[config.mk]
export PLATFORM = ihp-sg13g2
export DESIGN_NAME = load_store_unit
export DESIGN_NICKNAME = d
export VERILOG_FILES = /design/src/rtl/load_store_unit.sv
export SDC_FILE = /design/constraint.sdc
export NUM_CORES = 1
export LEC_CHECK = 0
export ABC_AREA = 1
export ABC_CLOCK_PERIOD_IN_PS = 4600
export BUFFER_PORTS_ARGS = -buffer_cell sg13g2_buf_4
export CORE_AREA = 20 20 179 182
export CTS_BUF_LIST = sg13g2_buf_2 sg13g2_buf_4 sg13g2_buf_8
export DETAILED_ROUTE_END_ITERATION = 16
export DIE_AREA = 0 0 199 202
export HOLD_SLACK_MARGIN = 0.03
export PLACE_DENSITY_LB_ADDON = 0.3
export RECOVER_POWER = 25
export SYNTH_ARGS = -nofsm -noshare
export SYNTH_HDL_FRONTEND = slang
export SYNTH_SLANG_ARGS = --single-unit
[constraint.sdc]
create_clock -name clock -period 4.6 [get_ports clock]
set_input_delay 0.46 -clock clock [delete_from_list [all_inputs] [get_ports clock]]
set_output_delay 0.46 -clock clock [all_outputs]
set_load 0.005 [all_outputs]
[src/rtl/load_store_unit.sv]
// Load/store unit between the CPU datapath and a word-addressed data memory.
// Optional build macro LSU_MISALIGN_TRAP_EN: trap misaligned accesses instead of force-aligning them.
module load_store_unit #(
   parameter int unsigned AW = 12
) (
   input  logic        clock,
   input  logic        reset,
   input  logic        req_valid,
   output logic        req_ready,
   input  logic [3:0]  op,
   input  logic [31:0] addr,
   input  logic [31:0] wdata,
   output logic        rsp_valid,
   output logic [31:0] rdata,
   output logic        exc_misalign,
   output logic [31:0] dm_addr,
   output logic [31:0] dm_in,
   output logic        dm_wren,
   input  logic [31:0] dm_out
);

   typedef enum logic {IDLE, WRITE} state_e;

   typedef enum logic [3:0] {
      OP_LB  = 4'b0000,
      OP_LH  = 4'b0001,
      OP_LW  = 4'b0010,
      OP_LBU = 4'b0100,
      OP_LHU = 4'b0101,
      OP_SB  = 4'b1000,
      OP_SH  = 4'b1001,
      OP_SW  = 4'b1010
   } op_e;

   state_e        state_q, state_d;
   logic          rsp_valid_q, rsp_valid_d;
   logic          exc_misalign_q, exc_misalign_d;
   logic [31:0]   rdata_q, rdata_d;
   logic [AW-1:2] waddr_q, waddr_d;
   logic [31:0]   wword_q, wword_d;

   logic          accept;
   logic          trap;
   logic [7:0]    byte_lane;
   logic [15:0]   half_lane;
   logic [31:0]   merged;
   logic          unused_addr_hi;

   assign unused_addr_hi = ^addr[31:AW];

   // Half lane depends only on addr[1], so force-aligning addr[0] needs no extra logic.
   assign byte_lane = dm_out[{addr[1:0], 3'b000} +: 8];
   assign half_lane = addr[1] ? dm_out[31:16] : dm_out[15:0];

`ifdef LSU_MISALIGN_TRAP_EN
   assign trap = (((op == OP_LH) || (op == OP_LHU) || (op == OP_SH)) && addr[0]) ||
                 (((op == OP_LW) || (op == OP_SW)) && (addr[1:0] != 2'b00));
`else
   assign trap = 1'b0;
`endif

   always_comb begin
      merged = dm_out;
      if (op == OP_SB)
         merged[{addr[1:0], 3'b000} +: 8] = wdata[7:0];
      else if (addr[1])
         merged[31:16] = wdata[15:0];
      else
         merged[15:0] = wdata[15:0];
   end

   always_comb begin
      state_d        = state_q;
      rsp_valid_d    = 1'b0;
      exc_misalign_d = 1'b0;
      rdata_d        = rdata_q;
      waddr_d        = waddr_q;
      wword_d        = wword_q;
      req_ready      = (state_q == IDLE);
      accept         = req_valid && req_ready;
      dm_addr        = '0;
      dm_in          = wdata;
      dm_wren        = 1'b0;

      case (state_q)
         IDLE: begin
            dm_addr[AW-1:2] = addr[AW-1:2];
            if (accept) begin
               rsp_valid_d = 1'b1;
               if (trap) begin
                  exc_misalign_d = 1'b1;
               end else begin
                  case (op)
                     OP_LB:  rdata_d = {{24{byte_lane[7]}}, byte_lane};
                     OP_LBU: rdata_d = {24'h0, byte_lane};
                     OP_LH:  rdata_d = {{16{half_lane[15]}}, half_lane};
                     OP_LHU: rdata_d = {16'h0, half_lane};
                     OP_LW:  rdata_d = dm_out;
                     OP_SW:  dm_wren = 1'b1;
                     OP_SB, OP_SH: begin
                        rsp_valid_d = 1'b0;
                        waddr_d     = addr[AW-1:2];
                        wword_d     = merged;
                        state_d     = WRITE;
                     end
                     default: rdata_d = '0;
                  endcase
               end
            end
         end
         WRITE: begin
            dm_addr[AW-1:2] = waddr_q;
            dm_in           = wword_q;
            dm_wren         = 1'b1;
            rsp_valid_d     = 1'b1;
            state_d         = IDLE;
         end
         default: state_d = IDLE;
      endcase
   end

   always_ff @(posedge clock or posedge reset) begin
      if (reset) begin
         state_q        <= IDLE;
         rsp_valid_q    <= 1'b0;
         exc_misalign_q <= 1'b0;
         rdata_q        <= '0;
         waddr_q        <= '0;
         wword_q        <= '0;
      end else begin
         state_q        <= state_d;
         rsp_valid_q    <= rsp_valid_d;
         exc_misalign_q <= exc_misalign_d;
         rdata_q        <= rdata_d;
         waddr_q        <= waddr_d;
         wword_q        <= wword_d;
      end
   end

   assign rsp_valid    = rsp_valid_q;
   assign rdata        = rdata_q;
   assign exc_misalign = exc_misalign_q;

endmodule

==> impl_metrics.py, run 1 <==
metrics = {
    "clocking": {
        "clk_transition_reported_paths_ps": 30,
        "ctsResizeCount": 0,
        "clock_sinks": 76,
        "cts_htree_levels": 4,
        "postCtsHoldBufs": 0,
        "cts_tree": "built",
        "cts_buffers": 17,
        "cts_setup_buffers": 0,
        "cts-root-buf": "buf_8",
        "clock_latency_ps": 240,
        "cts.path.max_buffers": 2,
    },
    "die": {
        "rows": 42,
        "nWellTaps": 0,
        "dieHeight_um": 202,
        "coreArea_mm2": 0.02515,
        "ios": 203,
        "die_area_mm2": 0.04020,
        "start_util": 0.3922,
        "die_w_um": 199,
    },
    "timing": {
        "finClkSkew_ps": 15.65,
        "setup_violations": 0,
        "fin_hold_ws_ps": 286.8,
        "fin_crit_sh": 0.4089,
        "slew_viol_final": 0,
        "period_minus_slack_ps": 1881,
        "slew_headroom": 0.8857,
        "tns_ps": 0,
        "rsz0062_at_grt": "false",
        "worst_pin_slew_ps": 286.6,
        "layout_setup_ws_ps": 2719,
        "hold_viol": 0,
        "drv_fanout": 1,
        "fmax_mhz": 531.6,
    },
    "grt": {
        "antenna_found_initial": 0,
        "grtUsageTotal": 0.08570,
        "overflow": 0,
        "grt_max_degree": 17,
        "grt_pass1_wl_mm": 38.82,
        "grt_pass1_vias": 5737,
    },
    "setup_path": {
        "worst-endpoint-required_ps": 4140,
        "critPathMaxStageDelay_ps": 270,
        "crit_path_cell_trace": "buf_1, buf_1, buf_1, buf_1, nand2_1, o21ai_1, buf_4",
        "cp.buffers_inverters": 5,
        "worstSetupPathType": "reg2out",
        "crit_slowest_cell": "dfrbpq_1",
        "crit_arrival_ps": 1420,
        "cp_common_cell": "buf_1",
        "endpoint_kind": "primary output",
        "critPathTopFamily": "buffers and inverters",
        "critPathMaxFanout": 8,
        "worstSetupStartpointType": "register",
    },
    "drt": {
        "vias": 5688,
        "wl_per_cell_um": 24.92,
        "drc": 0,
        "wl_metal3_mm": 11.88,
        "drt-initial-drc-count": 295,
        "dr_wl_metal4_um": 834,
        "viasPerCell": 5.506,
        "metal2_length_mm": 13.03,
        "postRouteAntennaNets": 0,
        "drt_wl_total_mm": 25.74,
        "dr.pass1.iters": 4,
    },
    "place": {
        "io_buffers": 159,
        "post-dp-hpwl_mm": 21.86,
        "dp_slack_ps": 2664,
        "gp_congestion": 0.5520,
    },
    "synthesis": {
        "ys_ff_latch": 76,
        "synth_area_per_cell_um2": 11.90,
        "yosysSeqAreaShare": 0.3775,
        "synthCells": 829,
        "netlist-cell-type-count": 23,
        "synthFlopType": "dfrbpq_1",
        "synth_area_mm2": 0.009863,
        "yosysWarnings": 1,
    },
    "status": {
        "outcome": "complete, but fails checks",
        "violations": "max-fanout violations",
    },
    "worst_hold_path": {
        "hold_path.class": "reg2reg",
    },
    "pwr": {
        "total_leakage_power_nw": 850.2,
        "powerDensity_mw_per_mm2": 146.9,
        "ir_drop_mv": 6.343,
    },
    "final_layout": {
        "finalNetCount": 1134,
        "fin_util": 0.4978,
        "drive_gt1_frac": 0.1742,
        "syn2layout_area_growth_pct": 26.91,
        "n_antenna_cell": 0,
    },
    "flow_run": {
        "drv_cap": 0,
    },
}
[sequential cells by signal (all words and copies together), names as in the netlist]
register   cells
rsp_valid      1
state_q        1
rdata         32
waddr_q       10
wword_q       32
[worst register-to-register path, stage by stage (launching register included)]
cell and delay, ps:
dfrbpq_1 250, nor2_1 150, nand2_1 120, nor2b_1 180, buf_1 220, buf_1 170
buf_1 180, buf_1 150, nor2_1 50, nor2_1 50
[worst paths after layout]
path                            start           to  slack, ps  depth (start not counted)
setup / recovery              state_q   dm_addr[9]       2720                          7
hold / removal             waddr_q[9]   waddr_q[9]        290                          2
setup reg to reg              state_q     rdata[0]       2950                          9
hold reg to reg            waddr_q[9]   waddr_q[9]        290                          2
max in group asynchronous       reset     rdata[9]       3060                          5
min in group asynchronous       reset  wword_q[15]        710                          2
[synthesized netlist by cell type (8+ instances only)]
master | number | area [um2]
a21oi_1 | 48 | 435.5
a22oi_1 | 24 | 260.4
buf_1 | 43 | 312.1
buf_2 | 20 | 181.4
buf_4 | 9 | 130.6
dfrbpq_1 | 76 | 3723
inv_1 | 103 | 560.6
nand2_1 | 206 | 1495
nand2_2 | 8 | 87.09
nand3_1 | 19 | 172.4
nor2_1 | 83 | 602.4
nor2_2 | 22 | 239.5
o21ai_1 | 143 | 1297
[report_power, final]
part	switching, mW	internal [mW]
registers	0.0280	1.03
logic	0.174	0.159
clock network	0.181	0.271
[cells by family (layout without fill, tap and decap cells)]
| kind of cell | after synthesis | after routing | synth area share |
|---|---|---|---|
| and+or+nand+nor | 350 | 350 | 0.2752 |
| AOI/OAI and AO/OA | 215 | 215 | 0.2021 |
| other | 1 | 23 | 0.0007359 |
| DFF | 76 | 76 | 0.3775 |
| buffers and inverters | 187 | 369 | 0.1444 |
[stage by stage]
step | cell area, um2 | total power, mW | std cells
2_1_floorplan | 10020 | 1.238 | 851
3_3_place_gp | 12100 | 1.401 | 1012
3_5_place_dp | 12100 | 1.407 | 1012
4_1_cts | 12520 | 1.863 | 1033
5_1_grt | 12520 | 1.922 | 1033
6_report | 12520 | 1.839 | 1033
[placed cells by master, fill, tap and decap left out, drive strengths merged]
| cell type | netlist | final |
|---|---|---|
| buf | 78 | 224 |
| nand2 | 214 | 214 |
| o21ai | 143 | 143 |
| inv | 109 | 113 |
| nor2 | 105 | 105 |
| dfrbpq | 76 | 76 |
| a21oi | 48 | 48 |
| dlygate4sd2 | 0 | 32 |
| a22oi | 24 | 24 |
| tielo | 1 | 23 |
| nand3 | 19 | 19 |
| nor2b | 5 | 5 |
| nand2b | 3 | 3 |
| nor3 | 3 | 3 |
| nor4 | 1 | 1 |
[final cells by class]
class                      count  area, um2
clock inverter                 4      21.77
tie                           23      166.9
sequential                    76       3723
multi-input combinational    565       4708
timing repair buffer         239       2881
inverter                     109      615.1
fill                        1581      12630
clock buffer                  17      401.0
[routing by layer]
metal | vias to the layer above | global-route usage | part of all wire
Metal5 | - | 0 | 0
Metal4 | 0 | 0 | 0.032
Metal3 | 137 | 0.1429 | 0.46
Metal2 | 2510 | 0.2060 | 0.51
Metal1 | 3041 | - | -
Note: power is estimated with default switching activity, not from simulation.
==> inputs of run 2 (changes only) <==
--- a/config.mk
+++ b/config.mk
@@ -5,13 +5,13 @@
 export SDC_FILE = /design/constraint.sdc
 export NUM_CORES = 1
 export LEC_CHECK = 0
-export ABC_AREA = 1
-export ABC_CLOCK_PERIOD_IN_PS = 4600
+export ABC_AREA = 0
+export ABC_CLOCK_PERIOD_IN_PS = 1900
 export BUFFER_PORTS_ARGS = -buffer_cell sg13g2_buf_4
-export CORE_AREA = 20 20 179 182
+export CORE_AREA = 20 20 166 169
 export CTS_BUF_LIST = sg13g2_buf_2 sg13g2_buf_4 sg13g2_buf_8
 export DETAILED_ROUTE_END_ITERATION = 16
-export DIE_AREA = 0 0 199 202
+export DIE_AREA = 0 0 186 189
 export HOLD_SLACK_MARGIN = 0.03
 export PLACE_DENSITY_LB_ADDON = 0.3
 export RECOVER_POWER = 25
==> constraint.sdc (replaced) <==
create_clock -name clock -period 1.9 [get_ports clock]
set_input_delay 0.19 -clock clock [delete_from_list [all_inputs] [get_ports clock]]
set_output_delay 0.19 -clock clock [all_outputs]
set_load 0.005 [all_outputs]
==> impl_metrics.py, run 2 <==
metrics = {
    "timing": {
        "fmax_mhz": 656.3,
        "rsz0062_at_grt": "false",
        "fin_hold_ws_ps": 139.9,
        "tns_ps": 0,
        "worst_pin_slew_ps": 424.5,
        "hold_viol": 0,
        "slew_headroom": 0.8307,
        "fin_crit_sh": 0.8020,
        "slew_viol_final": 0,
        "period_minus_slack_ps": 1524,
        "setup_violations": 0,
        "layout_setup_ws_ps": 376.2,
        "finClkSkew_ps": 7.028,
        "drv_fanout": 1,
    },
    "place": {
        "post-dp-hpwl_mm": 18.88,
        "placedCellCount": 663,
        "dp_slack_ps": 482.2,
        "gp_congestion": 0.5564,
        "io_buffers": 159,
    },
    "clocking": {
        "cts.path.max_buffers": 2,
        "cts_tree": "built",
        "clock_sinks": 76,
        "postCtsHoldBufs": 0,
        "ctsResizeCount": 0,
        "cts_buffers": 17,
        "clock_latency_ps": 230,
        "cts-root-buf": "buf_8",
        "cts_setup_buffers": 0,
        "cts_htree_levels": 4,
        "clk_transition_reported_paths_ps": 30,
    },
    "drt": {
        "postRouteAntennaNets": 0,
        "drt_wl_total_mm": 22.35,
        "wl_per_cell_um": 32.67,
        "drc": 0,
        "metal2_length_mm": 11.44,
        "drt-initial-drc-count": 183,
        "vias": 4185,
        "dr_wl_metal4_um": 762,
        "dr.pass1.iters": 4,
        "wl_metal3_mm": 10.10,
        "viasPerCell": 6.118,
    },
    "setup_path": {
        "r2r_cells": 6,
        "critPathMaxFanout": 8,
        "cp_common_cell": "buf_1",
        "crit_path_cell_trace": "buf_1, buf_1, mux2_1, buf_4",
        "worst-endpoint-required_ps": 1710,
        "crit_slowest_cell": "buf_1",
        "r2r-start": "state_q",
        "worstSetupStartpointType": "register",
        "crit_arrival_ps": 1330,
        "reg2reg_to": "waddr_q[11]",
        "endpoint_kind": "primary output",
        "rrSetupSlack_ps": 530,
        "critPathMaxStageDelay_ps": 280,
        "worstSetupPathType": "reg2out",
    },
    "grt": {
        "grt_pass1_vias": 4505,
        "grtUsageTotal": 0.08559,
        "antenna_found_initial": 0,
        "grt_pass1_wl_mm": 33.13,
        "grt_max_degree": 17,
        "overflow": 0,
    },
    "status": {
        "outcome": "complete, but fails checks",
        "violations": "max-fanout violations",
    },
    "pwr": {
        "clock_power_share": 0.249,
        "intPower_mw": 3.538,
        "switchingPower_uw": 838.5,
        "pwr-share-seq": 0.590,
        "total_leakage_power_nw": 692.0,
        "p_comb_frac": 0.162,
        "powerDensity_mw_per_mm2": 400.5,
        "p_sw_frac": 0.1916,
        "ir_drop_mv": 11.62,
    },
    "synthesis": {
        "synth_common_cells": "inv_1, dfrbpq_1, mux2_1",
        "yosysTopAreaCellShare": 0.4483,
        "synthMostInstantiatedCell": "inv_1",
        "yosysWarnings": 1,
        "netlist-cell-type-count": 33,
        "yosysSeqAreaShare": 0.4483,
        "synth_area_per_cell_um2": 17.02,
        "yosys-top-cells-area": "dfrbpq_1, mux2_1, a22oi_1",
        "synth_top_cell_by_area": "dfrbpq_1",
        "synthCells": 488,
        "ys_ff_latch": 76,
        "synth_area_mm2": 0.008306,
        "synthFlopType": "dfrbpq_1",
    },
    "worst_hold_path": {
        "min_path_cells": 3,
        "hold_path.class": "in2reg",
        "min_delay_worst_endpoint": "wword_q[4]",
        "holdCritStartpoint": "dm_out[4]",
    },
    "final_layout": {
        "most-common-layout-cells": "buf_4, inv_1, dfrbpq_1",
        "fin_util": 0.5231,
        "final_common_cell": "buf_4",
        "finalNetCount": 785,
        "stdcell_count": 684,
        "nFillCells": 1226,
        "drive_gt1_frac": 0.2865,
        "syn2layout_area_growth_pct": 31.56,
        "n_antenna_cell": 0,
    },
    "die": {
        "dieHeight_um": 189,
        "start_util": 0.3976,
        "nWellTaps": 0,
        "die_w_um": 186,
        "die_area_mm2": 0.03515,
        "rows": 38,
        "coreArea_mm2": 0.02089,
        "ios": 203,
    },
    "flow_run": {
        "drv_cap": 0,
    },
}
==> run 2: changes by cell type after synthesis, moves of 11 or more <==
cell      previous run  this run
nand3_1             19         3
a21oi_2              0        17
nor2_2              22         2
a21o_1               0        17
mux2_1               0        45
buf_1               43        32
a21oi_1             48        10
o21ai_1            143        13
a22oi_1             24        43
a221oi_1             0        31
nor2_1              83        14
inv_1              103        77
nand2_1            206        41
==> run 2: final cells by class <==
type	instances	area (um2)	share of cell area
sequential	76	3723	0.3407
multi-input combinational	270	3485	0.3189
timing repair buffer	215	2693	0.2464
inverter	79	437.3	0.04001
clock buffer	17	401.0	0.03669
tie	23	166.9	0.01527
clock inverter	4	21.77	0.001992
==> run 2: worst max path at each step <==
stage	startpoint	endpoint	depth (start not counted)
after floorplan	reset	rdata[0]	1
after global placement	op[2]	wword_q[31]	7
final	state_q	dm_addr[11]	4
after global routing	state_q	dm_addr[11]	4
after CTS	state_q	dm_addr[11]	4
after detailed placement	op[2]	wword_q[31]	6
==> run 2: worst max-delay path, delay by kind of cell, from the launching register on <==
kind / cells / cell delay [ps]
flip-flops: 1 / 270
multiplexers: 1 / 220
buffers and inverters: 3 / 620
==> run 2: power groups by stage <==
| stage | Clock (mW) | Combinational (mW) | Sequential, mW |
|---|---|---|---|
| after detailed placement | 0 | 0.717 | 2.60 |
| final | 1.09 | 0.707 | 2.58 |
| after CTS | 1.10 | 0.722 | 2.59 |
| after global placement | 0 | 0.704 | 2.60 |
| after floorplan | 0 | 0.352 | 2.57 |
| after global routing | 1.17 | 0.776 | 2.60 |
==> run 2: through the flow <==
step                      cell area (um2)  power, mW
final                               10930      4.377
after global placement              10530      3.301
after CTS                           10950      4.410
after floorplan                      8466      2.924
after detailed placement            10530      3.320
after global routing                10930      4.555
==> run 2: per-layer routing <==
layer   track usage  up-vias  part of all wire
Metal5            0        -            0.0018
Metal1            -     2106                 -
Metal2       0.2101     1977              0.51
Metal4     0.001130        2             0.034
Metal3       0.1381      100              0.45
==> run 2: cell families after synthesis <==
group / synth area share
AO/OA/AOI/OAI: 0.1912
buffers and inverters: 0.1313
flip-flops: 0.4483
multiplexers: 0.1497
other: 0.0008739
AND/OR/NAND/NOR: 0.07865
==> inputs of run 3 (changes only) <==
--- a/config.mk
+++ b/config.mk
@@ -6,7 +6,7 @@
 export NUM_CORES = 1
 export LEC_CHECK = 0
 export ABC_AREA = 0
-export ABC_CLOCK_PERIOD_IN_PS = 1900
+export ABC_CLOCK_PERIOD_IN_PS = 1600
 export BUFFER_PORTS_ARGS = -buffer_cell sg13g2_buf_4
 export CORE_AREA = 20 20 166 169
 export CTS_BUF_LIST = sg13g2_buf_2 sg13g2_buf_4 sg13g2_buf_8
==> constraint.sdc (replaced) <==
create_clock -name clock -period 1.6 [get_ports clock]
set_input_delay 0.16 -clock clock [delete_from_list [all_inputs] [get_ports clock]]
set_output_delay 0.16 -clock clock [all_outputs]
set_load 0.005 [all_outputs]
==> impl_metrics.py, run 3 (same netlist as run 2, synthesis figures left out) <==
metrics = {
    "status": {
        "outcome": "complete, but fails checks",
        "violations": "max-fanout violations",
    },
    "grt": {
        "grt_pass1_wl_mm": 33.49,
        "overflow": 0,
        "grt_pass1_vias": 4452,
        "grt_max_degree": 17,
        "antenna_found_initial": 0,
        "grtUsageTotal": 0.08604,
    },
    "drt": {
        "dr_wl_metal4_um": 735,
        "drt_wl_total_mm": 22.67,
        "vias": 4236,
        "viasPerCell": 6.175,
        "drc": 0,
        "drt-initial-drc-count": 295,
        "dr.pass1.iters": 5,
        "wl_metal3_mm": 10.02,
        "postRouteAntennaNets": 0,
        "wl_per_cell_um": 33.04,
        "metal2_length_mm": 11.90,
    },
    "final_layout": {
        "drive_gt1_frac": 0.2828,
        "finalNetCount": 787,
        "nFillCells": 1213,
        "most-common-layout-cells": "buf_4, inv_1, dfrbpq_1",
        "n_antenna_cell": 0,
        "fin_util": 0.5251,
        "syn2layout_area_growth_pct": 32.07,
        "multi_input_area_mm2": 0.003485,
        "seqCellArea_mm2": 0.003723,
        "stdcell_count": 686,
        "final_common_cell": "buf_4",
    },
    "clocking": {
        "clock_sinks": 76,
        "clk_transition_reported_paths_ps": 30,
        "cts_buffers": 17,
        "ctsResizeCount": 0,
        "postCtsHoldBufs": 0,
        "cts.path.max_buffers": 2,
        "cts_setup_buffers": 0,
        "cts-root-buf": "buf_8",
        "cts_tree": "built",
        "clock_latency_ps": 220,
        "cts_htree_levels": 4,
    },
    "die": {
        "dieHeight_um": 189,
        "start_util": 0.3976,
        "die_area_mm2": 0.03515,
        "ios": 203,
        "die_w_um": 186,
        "rows": 38,
        "nWellTaps": 0,
        "coreArea_mm2": 0.02089,
    },
    "pwr": {
        "total_power_mw": 5.191,
        "ir_drop_mv": 8.169,
        "total_leakage_power_nw": 693.6,
        "powerDensity_mw_per_mm2": 473.2,
    },
    "setup_path": {
        "crit_arrival_ps": 1290,
        "endpoint_kind": "primary output",
        "rrSetupSlack_ps": 300,
        "crit_path_cell_trace": "buf_2, buf_8, buf_1, mux2_1, buf_4",
        "critPathMaxFanout": 8,
        "worstSetupPathType": "reg2out",
        "worst-endpoint-required_ps": 1440,
        "critPathTopFamily": "buffers and inverters",
        "cp.buffers_inverters": 4,
        "worstSetupStartpointType": "register",
        "crit_slowest_cell": "dfrbpq_1",
        "critPathMaxStageDelay_ps": 290,
    },
    "place": {
        "post-dp-hpwl_mm": 19.16,
        "io_buffers": 159,
        "gp_congestion": 0.5513,
        "placedCellCount": 665,
    },
    "timing": {
        "slew_headroom": 0.8349,
        "slew_viol_final": 0,
        "rsz0062_at_grt": "false",
        "drv_fanout": 1,
        "hold_viol": 0,
        "finClkSkew_ps": 4.057,
        "fmax_mhz": 687.7,
        "setup_violations": 0,
        "tns_ps": 0,
        "worst_pin_slew_ps": 413.9,
        "period_minus_slack_ps": 1454,
        "fin_crit_sh": 0.9088,
    },
    "worst_hold_path": {
        "hold_path.class": "in2reg",
    },
    "flow_run": {
        "drv_cap": 0,
    },
}
## run 3: metrics by stage
| stage | setup slack (ps) | instance area [um2] | hold WS (ps) |
|---|---|---|---|
| finish | 145.9 | 10970 | 116.2 |
| global route | 19.87 | 10970 | 97.85 |
| CTS | 106.5 | 10990 | 98.93 |
| detailed placement | 223.5 | 10570 | 282.6 |
| global placement | 259.5 | 10570 | 283.0 |
| floorplan | 571.4 | 8468 | 259.2 |
## run 3: path summary, 6_finish.rpt
check	start	endpoint	depth (start not counted)
max in group asynchronous	reset	rdata[16]	4
max	state_q	dm_in[18]	5
min in group asynchronous	reset	wword_q[28]	2
max reg2reg	state_q	rdata[16]	6
min reg2reg	rdata[0]	rdata[0]	2
min	dm_out[18]	rdata[18]	3
## run 3: cell type report
type	instances	share of cell area
multi-input cells	270	0.3177
inverters	79	0.03986
repair buffers	217	0.2493
clock inverters	4	0.001985
clock buffers	17	0.03655
tie cells	23	0.01522
flip-flops and latches	76	0.3394
## run 3: worst reg2reg max path, stage delays in order, from the launching register on
cell	delay, ps
dfrbpq_1	290
nor2_1	110
o21ai_1	100
buf_1	200
buf_1	160
buf_1	190
a22oi_1	120
## run 3: where the power goes
group	switching [mW]	internal, mW	total [mW]
combinational	0.376	0.472	0.849
sequential	0.107	2.95	3.06
clock	0.505	0.779	1.29
## run 3: per-layer routing
metal   up-vias  part of all wire  global-route usage
Metal4        4             0.032            0.001004
Metal3      134              0.44              0.1365
Metal5        -           0.00062                   0
Metal1     2112                 -                   -
Metal2     1986              0.52              0.2142
